$ cat src/rtl/cpu_pkg.sv
// Shared definitions for the five-stage MIPS core: opcodes, ALU op codes and
// the layout of the 11-bit decoded control bundle carried down the pipeline.
package cpu_pkg;

    localparam int REG_W   = 5;
    localparam int FUNCT_W = 6;
    localparam int ALUOP_W = 3;
    localparam int CTRL_W  = 11;

    localparam logic [5:0] OP_RTYPE = 6'd0;
    localparam logic [5:0] OP_BGEZ  = 6'd1;
    localparam logic [5:0] OP_J     = 6'd2;
    localparam logic [5:0] OP_BEQ   = 6'd4;
    localparam logic [5:0] OP_BNE   = 6'd5;
    localparam logic [5:0] OP_BGT   = 6'd7;
    localparam logic [5:0] OP_ADDI  = 6'd8;
    localparam logic [5:0] OP_SLTI  = 6'd10;
    localparam logic [5:0] OP_ORI   = 6'd13;
    localparam logic [5:0] OP_LUI   = 6'd15;
    localparam logic [5:0] OP_LW    = 6'd35;
    localparam logic [5:0] OP_SW    = 6'd43;

    localparam logic [ALUOP_W-1:0] ALU_ADD   = 3'd0;
    localparam logic [ALUOP_W-1:0] ALU_SUB   = 3'd1;
    localparam logic [ALUOP_W-1:0] ALU_RTYPE = 3'd2;
    localparam logic [ALUOP_W-1:0] ALU_OR    = 3'd3;
    localparam logic [ALUOP_W-1:0] ALU_SLT   = 3'd4;
    localparam logic [ALUOP_W-1:0] ALU_LUI   = 3'd5;
    localparam logic [ALUOP_W-1:0] ALU_AND   = 3'd6;
    localparam logic [ALUOP_W-1:0] ALU_BGT   = 3'd7;

    // Bit positions inside the control bundle; aluop occupies the low three bits.
    localparam int CTRL_ALUOP_LSB = 0;
    localparam int CTRL_MEMTOREG  = 3;
    localparam int CTRL_MEMREAD   = 4;
    localparam int CTRL_MEMWRITE  = 5;
    localparam int CTRL_JUMP      = 6;
    localparam int CTRL_BRANCH    = 7;
    localparam int CTRL_REGDST    = 8;
    localparam int CTRL_ALUSRC    = 9;
    localparam int CTRL_REGWRITE  = 10;

    typedef logic [CTRL_W-1:0] ctrl_t;

    localparam ctrl_t CTRL_BUBBLE = '0;

    function automatic ctrl_t make_ctrl(
        input logic               regwrite,
        input logic               alusrc,
        input logic               regdst,
        input logic               branch,
        input logic               jump,
        input logic               memwrite,
        input logic               memread,
        input logic               memtoreg,
        input logic [ALUOP_W-1:0] aluop
    );
        ctrl_t c;
        c                                   = '0;
        c[CTRL_REGWRITE]                    = regwrite;
        c[CTRL_ALUSRC]                      = alusrc;
        c[CTRL_REGDST]                      = regdst;
        c[CTRL_BRANCH]                      = branch;
        c[CTRL_JUMP]                        = jump;
        c[CTRL_MEMWRITE]                    = memwrite;
        c[CTRL_MEMREAD]                     = memread;
        c[CTRL_MEMTOREG]                    = memtoreg;
        c[CTRL_ALUOP_LSB +: ALUOP_W]        = aluop;
        return c;
    endfunction

endpackage

$ cat src/rtl/id_ex_pipe_hazard_detect.sv
// Load-use hazard detection: a load in EX whose destination is read by the
// instruction in ID forces a stall, unless that ID instruction is being flushed.
import cpu_pkg::*;

module hazard_detect (
    input  logic             ex_valid_i,
    input  logic             ex_memread_i,
    input  logic [REG_W-1:0] ex_rt_i,
    input  logic             id_valid_i,
    input  logic [REG_W-1:0] id_rs_i,
    input  logic [REG_W-1:0] id_rt_i,
    input  logic             flush_i,
    output logic             hazard_o,
    output logic             stall_o
);

    logic w_rt_nonzero;
    logic w_rt_match;

    // Writes to $0 are discarded, so a load targeting $0 never creates a dependency.
    assign w_rt_nonzero = (ex_rt_i != '0);
    assign w_rt_match   = (ex_rt_i == id_rs_i) || (ex_rt_i == id_rt_i);

    assign hazard_o = ex_valid_i & ex_memread_i & id_valid_i & w_rt_nonzero & w_rt_match;
    assign stall_o  = hazard_o & ~flush_i;

endmodule

$ cat src/rtl/id_ex_pipe.sv
// ID/EX pipeline register: captures decoded control and operands for EX,
// turning flushed, stalled or empty slots into bubbles and counting load-use stalls.
import cpu_pkg::*;

module id_ex_pipe #(
    parameter int DW   = 32,
    parameter int CNTW = 16
) (
    input  logic               clk_i,
    input  logic               rst_i,
    input  logic               id_valid_i,
    input  logic               id_regwrite_i,
    input  logic               id_alusrc_i,
    input  logic               id_regdst_i,
    input  logic               id_branch_i,
    input  logic               id_jump_i,
    input  logic               id_memwrite_i,
    input  logic               id_memread_i,
    input  logic               id_memtoreg_i,
    input  logic [ALUOP_W-1:0] id_aluop_i,
    input  logic [DW-1:0]      id_pc4_i,
    input  logic [DW-1:0]      id_rs_data_i,
    input  logic [DW-1:0]      id_rt_data_i,
    input  logic [DW-1:0]      id_imm_i,
    input  logic [REG_W-1:0]   id_rs_i,
    input  logic [REG_W-1:0]   id_rt_i,
    input  logic [REG_W-1:0]   id_rd_i,
    input  logic [FUNCT_W-1:0] id_funct_i,
    input  logic               flush_i,
    output logic               ex_valid_o,
    output logic               ex_regwrite_o,
    output logic               ex_alusrc_o,
    output logic               ex_regdst_o,
    output logic               ex_branch_o,
    output logic               ex_jump_o,
    output logic               ex_memwrite_o,
    output logic               ex_memread_o,
    output logic               ex_memtoreg_o,
    output logic [ALUOP_W-1:0] ex_aluop_o,
    output logic [DW-1:0]      ex_pc4_o,
    output logic [DW-1:0]      ex_rs_data_o,
    output logic [DW-1:0]      ex_rt_data_o,
    output logic [DW-1:0]      ex_imm_o,
    output logic [REG_W-1:0]   ex_rs_o,
    output logic [REG_W-1:0]   ex_rt_o,
    output logic [REG_W-1:0]   ex_rd_o,
    output logic [FUNCT_W-1:0] ex_funct_o,
    output logic               stall_o,
    output logic [CNTW-1:0]    hazard_cnt_o
);

    localparam logic [CNTW-1:0] CNT_ONE = CNTW'(1);
    localparam logic [CNTW-1:0] CNT_MAX = '1;

    ctrl_t              r_ctrl;
    logic               r_valid;
    logic [DW-1:0]      r_pc4;
    logic [DW-1:0]      r_rs_data;
    logic [DW-1:0]      r_rt_data;
    logic [DW-1:0]      r_imm;
    logic [REG_W-1:0]   r_rs;
    logic [REG_W-1:0]   r_rt;
    logic [REG_W-1:0]   r_rd;
    logic [FUNCT_W-1:0] r_funct;
    logic [CNTW-1:0]    r_hazard_cnt;

    ctrl_t w_id_ctrl;
    logic  w_hazard;
    logic  w_stall;
    logic  w_bubble;

    assign w_id_ctrl = make_ctrl(id_regwrite_i, id_alusrc_i, id_regdst_i, id_branch_i,
                                 id_jump_i, id_memwrite_i, id_memread_i, id_memtoreg_i,
                                 id_aluop_i);

    hazard_detect u_hazard_detect (
        .ex_valid_i   (r_valid),
        .ex_memread_i (r_ctrl[CTRL_MEMREAD]),
        .ex_rt_i      (r_rt),
        .id_valid_i   (id_valid_i),
        .id_rs_i      (id_rs_i),
        .id_rt_i      (id_rt_i),
        .flush_i      (flush_i),
        .hazard_o     (w_hazard),
        .stall_o      (w_stall)
    );

    // Flush and hazard both squash the slot; they differ only in whether the front end holds.
    assign w_bubble = flush_i | w_hazard | ~id_valid_i;

    always_ff @(posedge clk_i or posedge rst_i) begin
        if (rst_i) begin
            r_ctrl  <= CTRL_BUBBLE;
            r_valid <= 1'b0;
        end else if (w_bubble) begin
            r_ctrl  <= CTRL_BUBBLE;
            r_valid <= 1'b0;
        end else begin
            r_ctrl  <= w_id_ctrl;
            r_valid <= 1'b1;
        end
    end

    // Operand fields are don't-care on a bubble, so they load every cycle without gating.
    always_ff @(posedge clk_i or posedge rst_i) begin
        if (rst_i) begin
            r_pc4     <= '0;
            r_rs_data <= '0;
            r_rt_data <= '0;
            r_imm     <= '0;
            r_rs      <= '0;
            r_rt      <= '0;
            r_rd      <= '0;
            r_funct   <= '0;
        end else begin
            r_pc4     <= id_pc4_i;
            r_rs_data <= id_rs_data_i;
            r_rt_data <= id_rt_data_i;
            r_imm     <= id_imm_i;
            r_rs      <= id_rs_i;
            r_rt      <= id_rt_i;
            r_rd      <= id_rd_i;
            r_funct   <= id_funct_i;
        end
    end

    always_ff @(posedge clk_i or posedge rst_i) begin
        if (rst_i) begin
            r_hazard_cnt <= '0;
        end else if (w_stall && (r_hazard_cnt != CNT_MAX)) begin
            r_hazard_cnt <= r_hazard_cnt + CNT_ONE;
        end
    end

    assign ex_valid_o    = r_valid;
    assign ex_regwrite_o = r_ctrl[CTRL_REGWRITE];
    assign ex_alusrc_o   = r_ctrl[CTRL_ALUSRC];
    assign ex_regdst_o   = r_ctrl[CTRL_REGDST];
    assign ex_branch_o   = r_ctrl[CTRL_BRANCH];
    assign ex_jump_o     = r_ctrl[CTRL_JUMP];
    assign ex_memwrite_o = r_ctrl[CTRL_MEMWRITE];
    assign ex_memread_o  = r_ctrl[CTRL_MEMREAD];
    assign ex_memtoreg_o = r_ctrl[CTRL_MEMTOREG];
    assign ex_aluop_o    = r_ctrl[CTRL_ALUOP_LSB +: ALUOP_W];
    assign ex_pc4_o      = r_pc4;
    assign ex_rs_data_o  = r_rs_data;
    assign ex_rt_data_o  = r_rt_data;
    assign ex_imm_o      = r_imm;
    assign ex_rs_o       = r_rs;
    assign ex_rt_o       = r_rt;
    assign ex_rd_o       = r_rd;
    assign ex_funct_o    = r_funct;
    assign stall_o       = w_stall;
    assign hazard_cnt_o  = r_hazard_cnt;

endmodule

$ cat config.mk
export PLATFORM = ihp-sg13g2
export DESIGN_NAME = id_ex_pipe
export DESIGN_NICKNAME = d
export VERILOG_FILES = /design/src/rtl/cpu_pkg.sv /design/src/rtl/id_ex_pipe_hazard_detect.sv /design/src/rtl/id_ex_pipe.sv
export SDC_FILE = /design/constraint.sdc
export NUM_CORES = 1
export LEC_CHECK = 0
export BUFFER_PORTS_ARGS = -buffer_cell sg13g2_buf_4
export CAP_MARGIN = 20
export CORE_MARGIN = 20
export CORE_UTILIZATION = 47
export DETAILED_ROUTE_END_ITERATION = 10
export PLACE_DENSITY_LB_ADDON = 0.08
export SLEW_MARGIN = 5
export SYNTH_ARGS = -nofsm -noshare
export SYNTH_HDL_FRONTEND = slang
export SYNTH_SLANG_ARGS = --single-unit
$ cat constraint.sdc
create_clock -name clk_i -period 6.3 [get_ports clk_i]
set_input_delay 0.315 -clock clk_i [delete_from_list [all_inputs] [get_ports clk_i]]
set_output_delay 0.315 -clock clk_i [all_outputs]
set_load 0.005 [all_outputs]
# Word-level counts from Yosys, hierarchy flattened
# Index checks and enable logic that the tools add are counted.
# word_totals
inputBits,164
n_memories,0
rom_bits,0
latch_bits,0
mem_bits_rw,0
regBits,177
# op_classes
n_mux,2
shifts,0
n_bitwise,9
addsub,1
n_reduce_logical,3
n_eq_ne,3
mul,0
div_mod_pow,0
n_lt_le_gt_ge,0
# ops
cell,n
"16-bit by 1-bit adder with 16-bit output, second input constant",1
"16-bit != test, second input constant",1
11-bit two-way mux,1
5-bit equality test,2
1-bit AND,5
5-bit nonzero test,1
1-bit NOT,2
1-bit bitwise OR,2
1-bit logical AND,1
1-bit logical OR,1
1-bit two-way mux,1

# Longest topological paths before layout
# logic_depth
depth_word,7
depth_mapped,7
depth_no_buf,5

# Hierarchy
# A second synthesis with hierarchy kept.
# hier_totals
cells_unflattened,274
hier_area_um2,9685.2
# by_module_without_submodules
mod,cells_per_inst,n_inst,area_per_inst_um2,seq_area_each_um2
id_ex_pipe,254,1,9422.2,8671.0
hazard_detect,20,1,263.1,0.0

# Worst setup path after synthesis
# OpenSTA, ideal clock, no wires.
# synth_path
path_type,in2reg
startpoint,in id_rt_i[0]
endpoint,reg r_hazard_cnt[14] (netlist: hazard_cnt_o[14])
cell_stages,6
setup_ps,122
t_arrival_ps,1051
required_ps,6178
path_slack_ps,5127
cell_sequence,xor2_1 -> nor3_1 -> a22oi_1 -> buf_4 -> nor4_1 -> mux2_1
# synth_between
elab_chain_len,5
# synth_rtl
item,line,rtl
from (decl),id_ex_pipe.sv:26,"input logic [REG_W-1:0] id_rt_i,"
5-bit equality test,id_ex_pipe_hazard_detect.sv:22,assign w_rt_match = (ex_rt_i == id_rs_i) || (ex_rt_i == id_rt_i);
1-bit logical OR,id_ex_pipe_hazard_detect.sv:22,
1-bit AND,id_ex_pipe_hazard_detect.sv:24,assign hazard_o = ex_valid_i & ex_memread_i & id_valid_i & w_rt_nonzero & w_rt_match;
1-bit AND,id_ex_pipe_hazard_detect.sv:25,assign stall_o = hazard_o & ~flush_i;
1-bit logical AND,id_ex_pipe.sv:130,end else if (w_stall && (r_hazard_cnt != CNT_MAX)) begin
to (signal assigned),id_ex_pipe.sv:131,r_hazard_cnt <= r_hazard_cnt + CNT_ONE;
to (decl),id_ex_pipe.sv:65,logic [CNTW-1:0] r_hazard_cnt;
# Every way passes these cells.
# A chain may end at the register's enable or synchronous reset.

# Worst setup path in the final report
# layout_path
startpoint,reg r_rt[4] (netlist: ex_rt_o[4])
endpoint,out stall_o
# layout_between
elab_chain_len,4
elab_cells_between_ends,7
cone_classes,eq/ne: 2; bitwise: 3; reduce/logical: 2
# layout_rtl
item,line,rtl
from (decl),id_ex_pipe.sv:62,logic [REG_W-1:0] r_rt;
from (signal assigned),id_ex_pipe.sv:121,r_rt <= id_rt_i;
5-bit nonzero test or 5-bit equality test (tied branches),"id_ex_pipe_hazard_detect.sv:21, id_ex_pipe_hazard_detect.sv:22",
1-bit AND or 1-bit logical OR (tied branches),"id_ex_pipe_hazard_detect.sv:24, id_ex_pipe_hazard_detect.sv:22",
1-bit AND (*),id_ex_pipe_hazard_detect.sv:24,
1-bit AND (*),id_ex_pipe_hazard_detect.sv:25,
to (decl),id_ex_pipe.sv:48,"output logic stall_o,"
# Every way passes the cells marked *; elsewhere a longest branch is shown, timed or not.

==> results by group <==
Run status
  – Status: finished, violations left
  – Failing checks: max-fanout violations

Clocking
  – TritonCTS clock tree: done
  – CTS max path bufs: 3
  – TritonCTS Sinks: 177
  – CTS clk-pin slew, worst paths: 0.03 ns
  – Htree depth: 5
  – Root buf cell: buf_8
  – CTS buffer count: 49
  – Cts repair resizes: 0
  – Skew-Pair Late Insertion Delay: 0.36 ns

Global routing
  – Largest net degree at the start of global routing: 17
  – Initial antenna violation count: 0
  – GRT Util Overall: 11.2%
  – Remaining Overflow, GRT: 0
  – First-pass GRT wire length: 39300 um
  – Vias in the first global route: 4168

Critical path
  – Required @ worst endpoint: 5.98 ns
  – Top delay family on crit path: buffers and inverters
  – Element type at the critical path start: flip-flop
  – Critical path capture point type: primary output
  – CP max stage cell: dfrbpq_1
  – Crit-path max FO: 8
  – Cell Chain, Critical Path: xor2_1 -> nor3_1 -> a22oi_1 -> buf_1 -> nor2_1 -> buf_4
  – Worst path bufs/invs: 2
  – Critical path type: flip-flop to primary output
  – CP max stage delay: 0.22 ns
  – Worst EP arrival: 1.46 ns

Power
  – Power Density: 162 mW/mm^2
  – Psw: 0.476 mW
  – Pleak: 388 nW
  – Peak VDD IR: 0.00111 V
  – Seq pwr share: 53.5%
  – Net Sw Frac: 16.4%
  – Pint: 2.42 mW
  – Logic pwr share: 6.8%
  – Clk pwr share: 39.7%

Cells and area
  – Filler instances: 424
  – ANT cells: 0
  – Post-layout net count: 959
  – Commonest non-fill, non-tap cell in the layout: buf_4
  – Most frequent cells in the layout: 341 x buf_4, 177 x dfrbpq_1, 88 x dlygate4sd3_1
  – Layout Cells excl Fill: 808
  – Area growth syn-to-layout: 82.6%
  – Share of cells above drive strength 1: 48.6%
  – Final instance area: 0.0180 mm^2

Routing
  – Final WL: 35700 um
  – DRT iter0 DRCs: 255
  – Drt pass-1 iters: 4
  – Via count: 4524
  – Via density: 5.60
  – Routed Metal2 length: 19400 um
  – Metal4 Wirelength: 1010 um
  – Drt drc: 0
  – Post-route ant nets: 0
  – Metal3 routed WL: 15300 um
  – Drt wl/cell: 44.2 um

STA
  – Setup Skew: 0.00324 ns
  – Maximum operating frequency: 564 MHz
  – Final setup violation count: 0
  – Period Utilization, post-route: 28.2%
  – Max-fanout violation count: 1
  – Setup TNS: 0 ns
  – Worst Tran Pin Value: 0.307 ns
  – Post-layout min period: 1.77 ns
  – Final Slew Violations: 0
  – Max-slew headroom: 87.7%
  – RSZ-0062 raised after global routing: false
  – Final Hold Fails: 0

Die
  – IO Pins: 342
  – Initial Util: 48.8%
  – Core box area: 0.0201 mm^2
  – Die Area: 0.0341 mm^2
  – Row count: 37
  – # Taps: 0
  – Chip height: 185 um
  – Die width: 185 um

Placement
  – Detail Placement HPWL: 22800 um
  – Number of port buffers: 341
  – Gp weighted congestion: 0.608
  – Area post-placement: 0.0149 mm^2
  – Placed cell count: 656

Min path
  – Worst hold path class: primary input to flip-flop

Synthesis
  – Sequential share of the synthesized area: 88.2%
  – Post-Syn Area per Cell: 34.0 um^2
  – Netlist cell types: 25
  – Syn_nets: 453
  – Seq cells post-synth: 177
  – Cells after synthesis: 289
  – Mapped cell area: 0.00983 mm^2
  – Ys Warns: 1

Run
  – Max-capacitance violation count: 0
## cell type report
cell class | instances | area (um^2) | share of cell area (%)
inverter | 18 | 98.0 | 0.546
sequential | 177 | 8670 | 48.3
multi-input combinational | 90 | 992 | 5.53
clock buffer | 49 | 1500 | 8.38
timing repair buffer | 459 | 6600 | 36.8
clock inverter | 15 | 81.6 | 0.455
## worst register-to-register path: cells and delay by family (launching register included)
family	cells	stage delay, ns
AO/OA/AOI/OAI	2	0.49
XOR/XNOR	1	0.13
buffers and inverters	1	0.23
flip-flops	1	0.22
AND/OR/NAND/NOR	2	0.19
## state kept, by name, indices dropped and copies added (netlist names)
register and count:
ex_imm_o 32, ex_pc4_o 32, ex_rs_data_o 32, ex_rt_data_o 32, hazard_cnt_o 16, r_ctrl 11, ex_funct_o 6, ex_rd_o 5
ex_rs_o 5, ex_rt_o 5, ex_valid_o 1
## power groups by stage
stage / registers (mW) / logic, mW / clock network [mW]
finish: 1.55 / 0.197 / 1.15
global route: 1.55 / 0.206 / 1.20
CTS: 1.55 / 0.153 / 1.13
detailed placement: 1.56 / 0.151 / 0
global placement: 1.56 / 0.147 / 0
floorplan: 1.57 / 0.0190 / 0
## synth_stat cells (all sizes together)
cell	instances	area, um^2
nand3	4	36.3
or3	1	12.7
nand4	2	21.8
dfrbpq	177	8670
mux2	3	54.4
buf	4	67.1
or2	1	10.9
nand2b	1	9.07
a22oi	2	21.7
xnor2	3	43.5
nor3	8	87.1
o21ai	3	27.2
inv	18	98.0
a21o	1	12.7
nand2	7	50.8
nor2	16	116
and3	2	25.4
and2	1	9.07
or4	1	14.5
nand3b	1	12.7
xor2	19	276
nor4	13	142
nor2b	1	9.07
## metrics by stage
stage               total power, mW  worst slack (ns)  hold slack, ns  utilization (%)
floorplan                      1.59              2.77           0.274                -
global placement               1.70              4.72           0.285             74.1
detailed placement             1.71              4.67           0.289             74.1
CTS                            2.83              4.52          0.0105             82.0
global route                   2.96              4.35        -0.00985             89.1
finish                         2.90              4.53          0.0343             89.1
## per-layer routing
layer	GRT usage, %	part of all wire [%]
Metal3	16.6	43
Metal2	29.5	54
Metal5	0	0
Metal4	0.240	2.8
## logic make-up after synthesis
group	share of synthesized area [%]
xor gates and xnor gates	3.25
AOI/OAI and AO/OA	0.627
DFF	88.2
buffers and inverters	1.68
muxes	0.554
and+or+nand+nor	5.67
## path summary, 6_finish.rpt
kind	from	end	slack, ns	depth (start not counted)
hold / removal	id_pc4_i[8]	ex_pc4_o[8]	0.03	1
min in group asynchronous	rst_i	ex_pc4_o[28]	0.33	2
setup / recovery	ex_rt_o[4]	stall_o	4.53	6
max in group asynchronous	rst_i	ex_rs_data_o[14]	4.91	6
hold reg to reg	hazard_cnt_o[10]	hazard_cnt_o[10]	0.30	1
setup reg to reg	ex_rt_o[1]	r_ctrl[9]	4.92	6
## repair_timing
action / 4_1_cts / 5_1_grt
endpoints found under the hold margin: 0 / 88
hold buffers: 0 / 88
setup buffers: 0 / 0
(Power assumes the default switching activity.)
